File: config.mk
export PLATFORM = ihp-sg13g2
export DESIGN_NAME = pipelined_add_sub
export DESIGN_NICKNAME = d
export VERILOG_FILES = /design/src/rtl/pipelined_add_sub_pkg.sv /design/src/rtl/add_chunk.sv /design/src/rtl/pipelined_add_sub.sv
export SDC_FILE = /design/constraint.sdc
export NUM_CORES = 1
export LEC_CHECK = 0
export ABC_AREA = 1
export BUFFER_PORTS_ARGS = -buffer_cell sg13g2_buf_2
export CORE_UTILIZATION = 40
export DETAILED_ROUTE_END_ITERATION = 7
export SYNTH_ARGS = -nofsm -noshare
export SYNTH_HDL_FRONTEND = slang
export SYNTH_SLANG_ARGS = --single-unit
File: constraint.sdc
create_clock -name clk -period 7.4 [get_ports clk]
set_input_delay 1.48 -clock clk [delete_from_list [all_inputs] [get_ports clk]]
set_output_delay 1.48 -clock clk [all_outputs]
set_load 0.01 [all_outputs]
File: src/rtl/pipelined_add_sub_pkg.sv
// rtl/pipelined_add_sub_pkg.sv - shared defaults and chunk sizing for the pipelined adder/subtractor
package pipelined_add_sub_pkg;

  localparam int DEFAULT_WIDTH  = 16;
  localparam int DEFAULT_STAGES = 4;

  // Guarded so an illegal STAGES still elaborates far enough to hit the top-level check.
  function automatic int chunk_of(input int width, input int stages);
    return (stages < 1) ? width : width / stages;
  endfunction

endpackage

File: src/rtl/add_chunk.sv
// rtl/add_chunk.sv - combinational ripple-carry segment, also reports the carry into its MSB
module add_chunk
  import pipelined_add_sub_pkg::*;
#(
  parameter int CHUNK = 4
) (
  input  logic [CHUNK-1:0] a,
  input  logic [CHUNK-1:0] b,
  input  logic             cin,
  output logic [CHUNK-1:0] s,
  output logic             cout,
  output logic             c_msb
);

  always_comb begin
    logic c;
    s     = '0;
    c     = cin;
    c_msb = cin;
    for (int i = 0; i < CHUNK; i++) begin
      if (i == CHUNK - 1) c_msb = c;
      s[i] = a[i] ^ b[i] ^ c;
      c    = (a[i] & b[i]) | (c & (a[i] ^ b[i]));
    end
    cout = c;
  end

endmodule

File: src/rtl/pipelined_add_sub.sv
// rtl/pipelined_add_sub.sv - pipelined two's-complement adder/subtractor, one carry-chain chunk per stage
module pipelined_add_sub
  import pipelined_add_sub_pkg::*;
#(
  parameter int WIDTH  = DEFAULT_WIDTH,
  parameter int STAGES = DEFAULT_STAGES
) (
  input  logic             clk,
  input  logic             rst,
  input  logic             in_valid,
  output logic             in_ready,
  input  logic [WIDTH-1:0] a,
  input  logic [WIDTH-1:0] b,
  input  logic             sub,
  input  logic             cin,
  output logic             out_valid,
  input  logic             out_ready,
  output logic [WIDTH-1:0] sum,
  output logic             cout,
  output logic             ovf
);

  localparam int CHUNK = chunk_of(WIDTH, STAGES);

  if ((STAGES < 1) || (WIDTH % ((STAGES < 1) ? 1 : STAGES) != 0)) begin : g_param_check
    $error("pipelined_add_sub: WIDTH must be a multiple of STAGES and STAGES >= 1");
  end

  logic             en;
  logic [WIDTH-1:0] b_eff;
  logic             c0;

  assign en       = !out_valid || out_ready;
  assign in_ready = en;
  assign b_eff    = sub ? ~b : b;
  assign c0       = sub | cin;

  // Stage k consumes operand chunk k; untouched upper operand bits ride along (skew)
  // and finished lower result chunks accumulate in r_q (de-skew) until the last stage.
  for (genvar k = 0; k < STAGES; k++) begin : stage
    localparam int  REM  = WIDTH - k * CHUNK;
    localparam int  DONE = (k + 1) * CHUNK;
    localparam bit  LAST = (k == STAGES - 1);

    logic [REM-1:0]   a_in, b_in;
    logic             c_in, v_in, ld;
    logic [CHUNK-1:0] s;
    logic             co, cm;
    logic             v_q, c_q;
    logic [DONE-1:0]  r_q;

    // The output stage only loads on a real operation so invalid slots never disturb sum/cout/ovf.
    assign ld = en && (!LAST || v_in);

    add_chunk #(.CHUNK(CHUNK)) u_add (
      .a     (a_in[CHUNK-1:0]),
      .b     (b_in[CHUNK-1:0]),
      .cin   (c_in),
      .s     (s),
      .cout  (co),
      .c_msb (cm)
    );

    if (k == 0) begin : src
      assign a_in = a;
      assign b_in = b_eff;
      assign c_in = c0;
      assign v_in = in_valid;
      always_ff @(posedge clk or posedge rst) begin
        if (rst)     r_q <= '0;
        else if (ld) r_q <= s;
      end
    end else begin : src
      assign a_in = stage[k-1].fwd.a_q;
      assign b_in = stage[k-1].fwd.b_q;
      assign c_in = stage[k-1].c_q;
      assign v_in = stage[k-1].v_q;
      always_ff @(posedge clk or posedge rst) begin
        if (rst)     r_q <= '0;
        else if (ld) r_q <= {s, stage[k-1].r_q};
      end
    end

    always_ff @(posedge clk or posedge rst) begin
      if (rst)     v_q <= 1'b0;
      else if (en) v_q <= v_in;
    end

    always_ff @(posedge clk or posedge rst) begin
      if (rst)     c_q <= 1'b0;
      else if (ld) c_q <= co;
    end

    if (!LAST) begin : fwd
      logic [REM-CHUNK-1:0] a_q, b_q;
      logic                 unused_cm;
      assign unused_cm = cm;
      always_ff @(posedge clk or posedge rst) begin
        if (rst) begin
          a_q <= '0;
          b_q <= '0;
        end else if (en) begin
          a_q <= a_in[REM-1:CHUNK];
          b_q <= b_in[REM-1:CHUNK];
        end
      end
    end else begin : last
      logic o_q;
      always_ff @(posedge clk or posedge rst) begin
        if (rst)     o_q <= 1'b0;
        else if (ld) o_q <= cm ^ co;
      end
    end
  end

  assign out_valid = stage[STAGES-1].v_q;
  assign sum       = stage[STAGES-1].r_q;
  assign cout      = stage[STAGES-1].c_q;
  assign ovf       = stage[STAGES-1].last.o_q;

endmodule

After elaboration in Yosys (flattened, before gate mapping)
Index checks and enable logic that the tools add are counted.

cells by class
  muxes and demuxes = 1
  reduce and logical (&&, ||, !) cells = 3
  bitwise gates (word level) = 83

operator list
  cell                 count
  $xor A1 B1 Y1        33
  $and A1 B1 Y1        32
  $or A1 B1 Y1         17
  $mux W16             1
  $not A16 Y16         1
  $logic_and A1 B1 Y1  1
  $logic_not A1 Y1     1
  $logic_or A1 B1 Y1   1

storage, ports and cells
  bits in registers = 97
  word-level logic and storage cells = 106
  input port bits = 38
  output and inout port bits = 20

Longest topological paths before layout
Gate-level depths: netlist (run 1).

  word-level depth = 11
  depth in mapped cells = 11
  depth with buffers taken out = 11

Hierarchy
A second synthesis (run 1) with hierarchy kept.

unflattened totals
  cells, all modules = 498
  area total of the unflattened synthesis = 8,397.0 um^2

modules (own cells, without submodules)
  module             sequential area each (um^2)  cells an instance  instances  area an instance (um^2)
  pipelined_add_sub  4,751.9                      402                1          7,453.6
  add_chunk          0.0                          24                 4          235.9

Least setup slack after synthesis (run 1)
Ideal clock, no wire load.

  path type = input to output
  from = input out_ready
  to = output in_ready
  stages = 4
  setup slack = 4.056 ns
  path buffers = 2
  arrival = 1.864 ns
  required time = 5.920 ns
  cell sequence = nor2b_1 buf_1 inv_1 buf_1

on the way
  word-level cells in the longest chain between the ends = 1

RTL lines
  what                RTL line                 RTL
  from (decl)         pipelined_add_sub.sv:17  input logic out_ready,
  $logic_or A1 B1 Y1  pipelined_add_sub.sv:33  assign en = !out_valid || out_ready;
  to (decl)           pipelined_add_sub.sv:11  output logic in_ready,

Every way passes these cells.

Final worst setup path (run 1)
Ends and elaborated chain as after synthesis.

==> flow_summary_export.csv, run 1 <==
group,metric,value,unit
status,run_status,"complete, but fails checks",
status,failed_checks,"max-fanout violations",
finish,area.growth.synth_to_final,18.2,%
finish,total_nets_final,541,
clock_tree,clockBufferDepth,2,
global_route,grt-busiest-layer,"Metal2",
sta,unrepaired_setup_endpoints_after_global_routing,"false",
detailed_routing,route.detailed.vias_per_inst,5.59,
detailed_routing,drtPass1Iterations,4,
detailed_routing,drt_iter0_markers,97,
place,hpwl,8.80,mm
synth,synth_seq_area_share,60.5,%
sta,period_minus_slack,3.43,ns
global_route,antenna_found_initial,0,
global_route,globalRouteOverflowTotal,0,
detailed_routing,detailroute.via_count,2883,
clock_tree,cts_max_level,4,
clock_tree,cts-buffers-inserted,17,
clock_tree,post_cts.repair.setup_buffers,0,
floorplan,floorplan.die.width,175,um
sta,final_min_period_over_clock_period,46.3,%
global_route,first_global_vias,3164,
worst_setup_path,critPathLaunchType,"input pin",
sta,tightest_slew,0.286,ns
finish,final_core_util,48.8,%
worst_setup_path,worst-endpoint-required,5.92,ns
worst_setup_path,timing_worst_setup_path_type,"in -> out",
detailed_routing,detail_route.drc_violations,0,
clock_tree,worst_path_clk_slew,0.03,ns
sta,final.setup_skew,0.00400,ns
synth,synth.net_count,446,
floorplan,num_io_pins,58,
detailed_routing,routed_wirelength,11.4,mm
worst_setup_path,critical_path_arrival,1.95,ns
synth,ys_warn_count,1,
finish,antenna-diode-count,0,
floorplan,initial_core_utilization,41.3,%
clock_tree,number_of_buffers_added_to_fix_hold_violations_after_cts,0,
detailed_routing,drtAntennaViolNets,0,
global_route,wire_length_of_the_first_global_routing_pass,18.8,mm
power_and_ir_drop,max-vdd-ir-drop,1.78,mV
sta,hold_violations,0,
global_route,metal4_usage,0,%
floorplan,tap-cell-count,0,
finish,drive_above_1_share,16.5,%
clock_tree,tritoncts,"built",
sta,fanout_violations,1,
clock_tree,cts.repair.resized,0,
sta,max_clock_freq,292,MHz
sta,timing.slew.headroom,88.6,%
finish,commonest_cells_after_routing_fill_and_taps_aside,"97 x dfrbpq_1, 61 x nand2_1, 57 x buf_2",
global_route,grt_max_degree,17,
power_and_ir_drop,power-per-cell-area,216,nW/um2
finish,mostFrequentLayoutCell,"dfrbpq_1",
flow_run,cap_violations,0,
floorplan,core-area,19000,um2
hold_path,hp-class,"reg -> reg",
global_route,global_route.usage.metal3,9.00,%
clock_tree,tritoncts_num_sinks,97,
synth,synth_cell_type_count,22,
synth,ys_seq_elements,97,
place,gp_congestion,0.486,
power_and_ir_drop,power.leakage,665,nW
worst_setup_path,crit_path_end_kind,"output pin",
detailed_routing,wl_per_cell,22.1,um
finish,fill_cells,1097,
synth,syn-cell-area,7860,um2
clock_tree,clock-root-buffer,"buf_8",
synth,postSynthCellCount,408,
sta,setup_viol_count_final,0,
global_route,grt.metal2_usage,12.8,%
sta,timing_max_transition_violations_final,0,
synth,syn_area_per_cell,19.3,um2
floorplan,rows,36,
sta,timing.setup.tns,0,ns
global_route,grt.total_usage,5.36,%
place,numPortBuffers,57,
clock_tree,clk-insertion-delay-late,0.29,ns
worst_setup_path,crit_path_max_fanout,7,
floorplan,die-area,30700,um2
floorplan,die_h,175,um
==> worst paths after layout <==
| check | slack, ns | cells past startpoint | start | endpoint |
|---|---|---|---|---|
| min in group asynchronous | 1.52 | 2 | rst | stage[2].fwd.b_q[2] |
| min reg2reg | 0.29 | 2 | cout | cout |
| max | 3.97 | 4 | out_ready | in_ready |
| max reg2reg | 5.47 | 8 | out_valid | stage[1].fwd.b_q[5] |
| min | 0.29 | 2 | cout | cout |
| max in group asynchronous | 4.92 | 6 | rst | stage[0].r_q[0] |
==> per-layer routing <==
layer   wire, um  part of all wire, %
Metal5         0                    0
Metal4        28                 0.25
Metal3      5460                   48
Metal2      5910                   52
==> where the power goes <==
| part | internal (W) | total (W) | switching, W |
|---|---|---|---|
| sequential | 0.00101 | 0.00109 | 0.0000767 |
| clock | 0.000329 | 0.000487 | 0.000157 |
| combinational | 0.000205 | 0.000425 | 0.000219 |
==> Yosys cell counts (all sizes together) <==
| master | count | share of area, % |
|---|---|---|
| dfrbpq | 97 | 60 |
| nand2 | 69 | 6.7 |
| nor2 | 36 | 3.4 |
| a21oi | 35 | 4.1 |
| mux2 | 33 | 7.6 |
| o21ai | 32 | 3.7 |
| inv | 31 | 2.1 |
| xnor2 | 22 | 4.1 |
| buf | 19 | 2.5 |
| xor2 | 16 | 3.0 |
| nand3 | 9 | 1.0 |
| nand3b | 3 | 0.48 |
| nand2b | 2 | 0.23 |
| nor2b | 2 | 0.23 |
| a22oi | 1 | 0.14 |
| or2 | 1 | 0.12 |
==> metrics by stage <==
step                      hold WS [ns]  worst slack (ns)  cells  power (W)  area (um2)
after global routing             0.302              3.92    516    0.00211        9280
after floorplan                  0.267              4.04    408    0.00140        7860
after detailed placement         0.283              3.97    484    0.00152        8450
after global placement           0.277              3.97    484    0.00151        8450
final                            0.289              3.97    516    0.00200        9280
after CTS                        0.292              3.97    516    0.00202        9280
==> cell type report <==
class | count | area [um2] | area share (%)
Sequential cell | 97 | 4750 | 51.2
Multi-Input combinational cell | 261 | 2740 | 29.5
Timing Repair Buffer | 95 | 793 | 8.54
Clock buffer | 17 | 749 | 8.07
Inverter | 31 | 169 | 1.82
Clock inverter | 15 | 81.6 | 0.880
==> cell families (layout without fill, tap and decap cells) <==
group	count (synthesis)	after routing	share of synthesized area [%]
simple gates	122	122	12.3
flops	97	97	60.5
compound gates	68	68	7.94
buf+inv	50	158	4.67
xor+xnor	38	38	7.02
mux	33	33	7.62
==> worst max-delay path, cell delays in order <==
cell and delay (ns):
buf_2 0.06, nor2b_1 0.21, inv_1 0.09, buf_2 0.11
==> sequential cells by signal, summed over array words and instances (netlist names) <==
signal / flops
sum: 16
stage.v_q: 3
ovf: 1
cout: 1
stage.fwd.b_q: 24
stage.fwd.a_q: 24
out_valid: 1
stage.r_q: 24
stage.c_q: 3
No activity file was read; power rests on OpenSTA's default activity.
==> run 2, diff against run 1 <==
==> constraint.sdc (replaced) <==
create_clock -name clk -period 3.5 [get_ports clk]
set_input_delay 0.7 -clock clk [delete_from_list [all_inputs] [get_ports clk]]
set_output_delay 0.7 -clock clk [all_outputs]
set_load 0.01 [all_outputs]
==> flow_summary_export.csv, run 2 (synthesized netlist as in run 1, its figures left out) <==
group,metric,value,unit
finish,area.growth.synth_to_final,18.3,%
sta,period_minus_slack,1.94,ns
detailed_routing,route.detailed.vias_per_inst,5.53,
place,dp_worst_setup_slack,1.32,ns
worst_setup_path,critPathTopFamily,"buffers and inverters",
status,run_status,"complete, but fails checks",
sta,max_clock_freq,516,MHz
hold_path,hold_path.startpoint,"stage[2].r_q[6]",
floorplan,die_h,175,um
worst_setup_path,largest_stage_delay_on_the_critical_path,0.24,ns
sta,timing_max_transition_violations_final,0,
finish,multi_input_area,2740,um2
global_route,grt_max_degree,17,
sta,unrepaired_setup_endpoints_after_global_routing,"false",
global_route,antenna_found_initial,0,
hold_path,hp-class,"reg -> reg",
global_route,first_global_vias,3137,
detailed_routing,wl_per_cell,22.2,um
finish,seqCellArea,4750,um2
worst_setup_path,critPathLaunchType,"input pin",
floorplan,core-area,19000,um2
floorplan,tap-cell-count,0,
clock_tree,tritoncts_num_sinks,97,
detailed_routing,drtAntennaViolNets,0,
finish,total_nets_final,543,
sta,fanout_violations,1,
finish,commonest_cells_after_routing_fill_and_taps_aside,"97 x dfrbpq_1, 61 x nand2_1, 57 x buf_2",
detailed_routing,detail_route.drc_violations,0,
sta,final.setup_skew,0.00785,ns
detailed_routing,detailroute.via_count,2867,
floorplan,num_io_pins,58,
sta,setup_viol_count_final,0,
clock_tree,cts-buffers-inserted,17,
clock_tree,cts_max_level,4,
clock_tree,clock-root-buffer,"buf_8",
clock_tree,number_of_buffers_added_to_fix_hold_violations_after_cts,0,
place,gp_congestion,0.490,
worst_setup_path,crit_path_max_fanout,8,
global_route,wire_length_of_the_first_global_routing_pass,18.7,mm
finish,fill_cells,1086,
detailed_routing,metal3RoutedLength,5.49,mm
worst_setup_path,critical_path_arrival,1.24,ns
place,numPortBuffers,57,
detailed_routing,route.layer.metal2.wl,5.96,mm
clock_tree,clockBufferDepth,2,
worst_setup_path,critPathSlowestCell,"nor2b_1",
sta,timing.setup.tns,0,ns
worst_setup_path,rr_startpoint,"out_valid",
power_and_ir_drop,power.leakage,666,nW
clock_tree,worst_path_clk_slew,0.03,ns
worst_setup_path,timing_worst_setup_path_type,"in -> out",
clock_tree,clk-insertion-delay-late,0.30,ns
place,hpwl,8.88,mm
detailed_routing,top_layer_used,"Metal5",
status,failed_checks,"max-fanout violations",
clock_tree,tritoncts,"built",
worst_setup_path,critical_path.startpoint,"out_ready",
worst_setup_path,crit_buf_inv,3,
sta,postLayoutSetupSlackWorst,1.56,ns
worst_setup_path,crit_path_end_kind,"output pin",
finish,drive_above_1_share,16.4,%
worst_setup_path,worst-endpoint-required,2.80,ns
worst_setup_path,crit_path_cell_trace,"buf_2 -> nor2b_1 -> inv_1 -> buf_2",
finish,mostFrequentLayoutCell,"dfrbpq_1",
sta,hold-worst-slack,0.289,ns
power_and_ir_drop,power-per-cell-area,455,nW/um2
finish,antenna-diode-count,0,
floorplan,rows,36,
global_route,globalRouteOverflowTotal,0,
clock_tree,cts.repair.resized,0,
finish,biggestRegsByFlops,"stage.fwd.a_q (24), stage.fwd.b_q (24), stage.r_q (24)",
floorplan,die-area,30700,um2
detailed_routing,routed_wirelength,11.5,mm
floorplan,initial_core_utilization,41.3,%
place,placed_cells,486,
global_route,grt.total_usage,5.36,%
sta,tightest_slew,0.311,ns
flow_run,cap_violations,0,
clock_tree,post_cts.repair.setup_buffers,0,
sta,final_min_period_over_clock_period,55.4,%
detailed_routing,drt_iter0_markers,110,
detailed_routing,drtPass1Iterations,4,
floorplan,floorplan.die.width,175,um
worst_setup_path,crit_top_cell,"buf_2",
sta,hold_violations,0,
sta,timing.slew.headroom,87.6,%
power_and_ir_drop,max-vdd-ir-drop,5.98,mV
finish,final_non_filler_cells,518,
detailed_routing,metal4_length,44,um
-- run 2: cell type report --
class	instances	area share [%]
flip-flops and latches	97	51.1
multi-input cells	261	29.4
repair buffers	97	8.68
clock buffers	17	8.06
inverters	31	1.81
clock inverters	15	0.878
-- run 2: final timing paths --
path / cells after the start / to / slack (ns)
max: 4 / in_ready / 1.56
min: 2 / stage[2].r_q[6] / 0.29
max reg2reg: 6 / stage[1].fwd.a_q[4] / 1.87
min reg2reg: 2 / stage[2].r_q[6] / 0.29
max in group asynchronous: 5 / stage[0].fwd.a_q[1] / 2.08
min in group asynchronous: 2 / stage[1].v_q / 0.72
-- run 2: worst min-delay path, stage by stage, from the launching register on --
cell and delay [ns]:
dfrbpq_1 0.17, inv_1 0.04, a21oi_1 0.05
-- run 2: where the power goes --
| group | total (W) | internal (W) | switching (W) |
|---|---|---|---|
| combinational | 0.000901 | 0.000435 | 0.000466 |
| sequential | 0.00230 | 0.00214 | 0.000159 |
| clock | 0.00103 | 0.000697 | 0.000334 |
| total | 0.00423 | 0.00327 | 0.000958 |
-- run 2: metrics by stage --
step           instance area [um2]  util, %  total power, W
6_report                      9300     48.9         0.00423
5_1_grt                       9300     48.9         0.00446
4_1_cts                       9300     48.9         0.00427
3_5_place_dp                  8470     44.5         0.00323
3_3_place_gp                  8470     44.5         0.00319
2_1_floorplan                 7860        -         0.00296
-- run 2: per-layer routing --
metal / track usage [%] / up-vias
Metal4: 0 / 2
Metal5: 0 / -
Metal1: - / 1606
Metal3: 9.26 / 8
Metal2: 12.5 / 1251
==> run 3, diff against run 2 <==
==> constraint.sdc (replaced) <==
create_clock -name clk -period 1.9 [get_ports clk]
set_input_delay 0.38 -clock clk [delete_from_list [all_inputs] [get_ports clk]]
set_output_delay 0.38 -clock clk [all_outputs]
set_load 0.01 [all_outputs]
==> flow_summary_export.csv, run 3 (synthesized netlist as in run 1, its figures left out) <==
group,metric,value,unit
finish,mostFrequentLayoutCell,"dfrbpq_1",
sta,timing_max_transition_violations_final,0,
worst_setup_path,crit_path_max_fanout,7,
worst_setup_path,critPathLaunchType,"register",
floorplan,initial_core_utilization,41.3,%
clock_tree,clk-insertion-delay-late,0.30,ns
finish,area.growth.synth_to_final,19.1,%
flow_run,cap_violations,0,
power_and_ir_drop,power.leakage,665,nW
power_and_ir_drop,power-per-cell-area,832,nW/um2
finish,antenna-diode-count,0,
status,failed_checks,"max-fanout violations",
detailed_routing,metal4_length,84,um
global_route,first_global_vias,3151,
floorplan,core-area,19000,um2
sta,unrepaired_setup_endpoints_after_global_routing,"false",
detailed_routing,route.layer.metal2.wl,5.91,mm
status,run_status,"complete, but fails checks",
floorplan,die_h,175,um
sta,fanout_violations,1,
finish,biggestRegsByFlops,"stage.fwd.a_q (24), stage.fwd.b_q (24), stage.r_q (24)",
detailed_routing,detail_route.drc_violations,0,
detailed_routing,drtPass1Iterations,4,
floorplan,floorplan.die.width,175,um
detailed_routing,route.detailed.vias_per_inst,5.50,
clock_tree,number_of_buffers_added_to_fix_hold_violations_after_cts,0,
detailed_routing,drt_iter0_markers,113,
global_route,globalRouteOverflowTotal,0,
sta,final.setup_skew,0.0127,ns
finish,post-route-cell-area,9350,um2
hold_path,hp-class,"in -> reg",
place,gp_congestion,0.487,
global_route,grt_max_degree,17,
clock_tree,cts.repair.resized,0,
power_and_ir_drop,finalPower,0.00778,W
floorplan,die-area,30700,um2
detailed_routing,drtAntennaViolNets,0,
detailed_routing,routed_wirelength,11.3,mm
clock_tree,cts-buffers-inserted,17,
place,hpwl,8.83,mm
finish,drive_above_1_share,17.0,%
worst_setup_path,crit_path_end_kind,"output pin",
sta,final_min_period_over_clock_period,74.6,%
sta,timing.slew.headroom,89.9,%
place,numPortBuffers,57,
sta,max_clock_freq,705,MHz
clock_tree,tritoncts_num_sinks,97,
clock_tree,worst_path_clk_slew,0.03,ns
worst_setup_path,critical_path_arrival,1.04,ns
clock_tree,clock-root-buffer,"buf_8",
floorplan,rows,36,
place,placedInstanceArea,8520,um2
global_route,grt.total_usage,5.30,%
sta,timing.setup.tns,0,ns
sta,tightest_slew,0.252,ns
global_route,antenna_found_initial,0,
finish,total_nets_final,549,
sta,period_minus_slack,1.42,ns
clock_tree,clockBufferDepth,2,
sta,setup_viol_count_final,0,
floorplan,num_io_pins,58,
finish,commonest_cells_after_routing_fill_and_taps_aside,"97 x dfrbpq_1, 61 x nand2_1, 59 x buf_2",
global_route,wire_length_of_the_first_global_routing_pass,18.5,mm
detailed_routing,metal3RoutedLength,5.28,mm
worst_setup_path,worst-endpoint-required,1.52,ns
detailed_routing,detailroute.via_count,2881,
clock_tree,post_cts.repair.setup_buffers,0,
power_and_ir_drop,max-vdd-ir-drop,8.46,mV
finish,fill_cells,1078,
clock_tree,cts_max_level,4,
worst_setup_path,timing_worst_setup_path_type,"reg -> out",
sta,hold_violations,0,
detailed_routing,wl_per_cell,21.5,um
floorplan,tap-cell-count,0,
clock_tree,tritoncts,"built",
run 3: changes by cell type in the layout (fill, tap and decap cells not counted):
cell,change
inv_2,+1
inv_1,-1
buf_4,+1
buf_1,+3
buf_2,+2
run 3: power breakdown:
part / internal, W / switching, W
Combinational: 0.000817 / 0.000844
Sequential: 0.00394 / 0.000293
Clock: 0.00128 / 0.000601
Total: 0.00604 / 0.00174
run 3: path summary, 6_finish.rpt:
path                                           from                    to  slack, ns  cells after the start
worst max-delay path                      out_valid              in_ready       0.48                      3
worst min-delay path                          a[15]  stage[0].fwd.a_q[11]       0.27                      3
worst max register to register            out_valid   stage[0].fwd.a_q[4]       0.64                      5
worst min register to register  stage[0].fwd.b_q[6]   stage[0].fwd.b_q[6]       0.29                      2
max in group asynchronous                       rst                sum[7]       1.04                      4
min in group asynchronous                       rst       stage[0].r_q[2]       0.51                      3
run 3: layer usage:
layer   track usage (%)  up-vias  part of all wire, %
Metal1                -     1618                    -
Metal2             12.6     1254                   52
Metal3             8.95        9                   47
Metal4                0        0                 0.75
Metal5                0        -                    0
run 3: cell type report:
class	instances	area, um2	share of cell area [%]
clock buffers	17	749	8.01
clock inverters	15	81.6	0.873
inverters	31	171	1.82
multi-input cells	261	2740	29.3
flip-flops and latches	97	4750	50.8
repair buffers	103	862	9.21
run 3: critical path: stages, from the launching register on:
cell and delay, ns:
dfrbpq_1 0.18, nor2b_1 0.25, inv_1 0.19, buf_2 0.13
run 3: metrics by stage:
step / hold slack [ns] / instances / setup slack, ns / util, %
final: 0.268 / 524 / 0.482 / 49.2
after global routing: 0.241 / 524 / 0.337 / 49.2
after CTS: 0.254 / 524 / 0.429 / 49.2
after detailed placement: 0.282 / 492 / 0.375 / 44.8
after global placement: 0.278 / 492 / 0.425 / 44.8
after floorplan: 0.267 / 408 / 0.464 / -
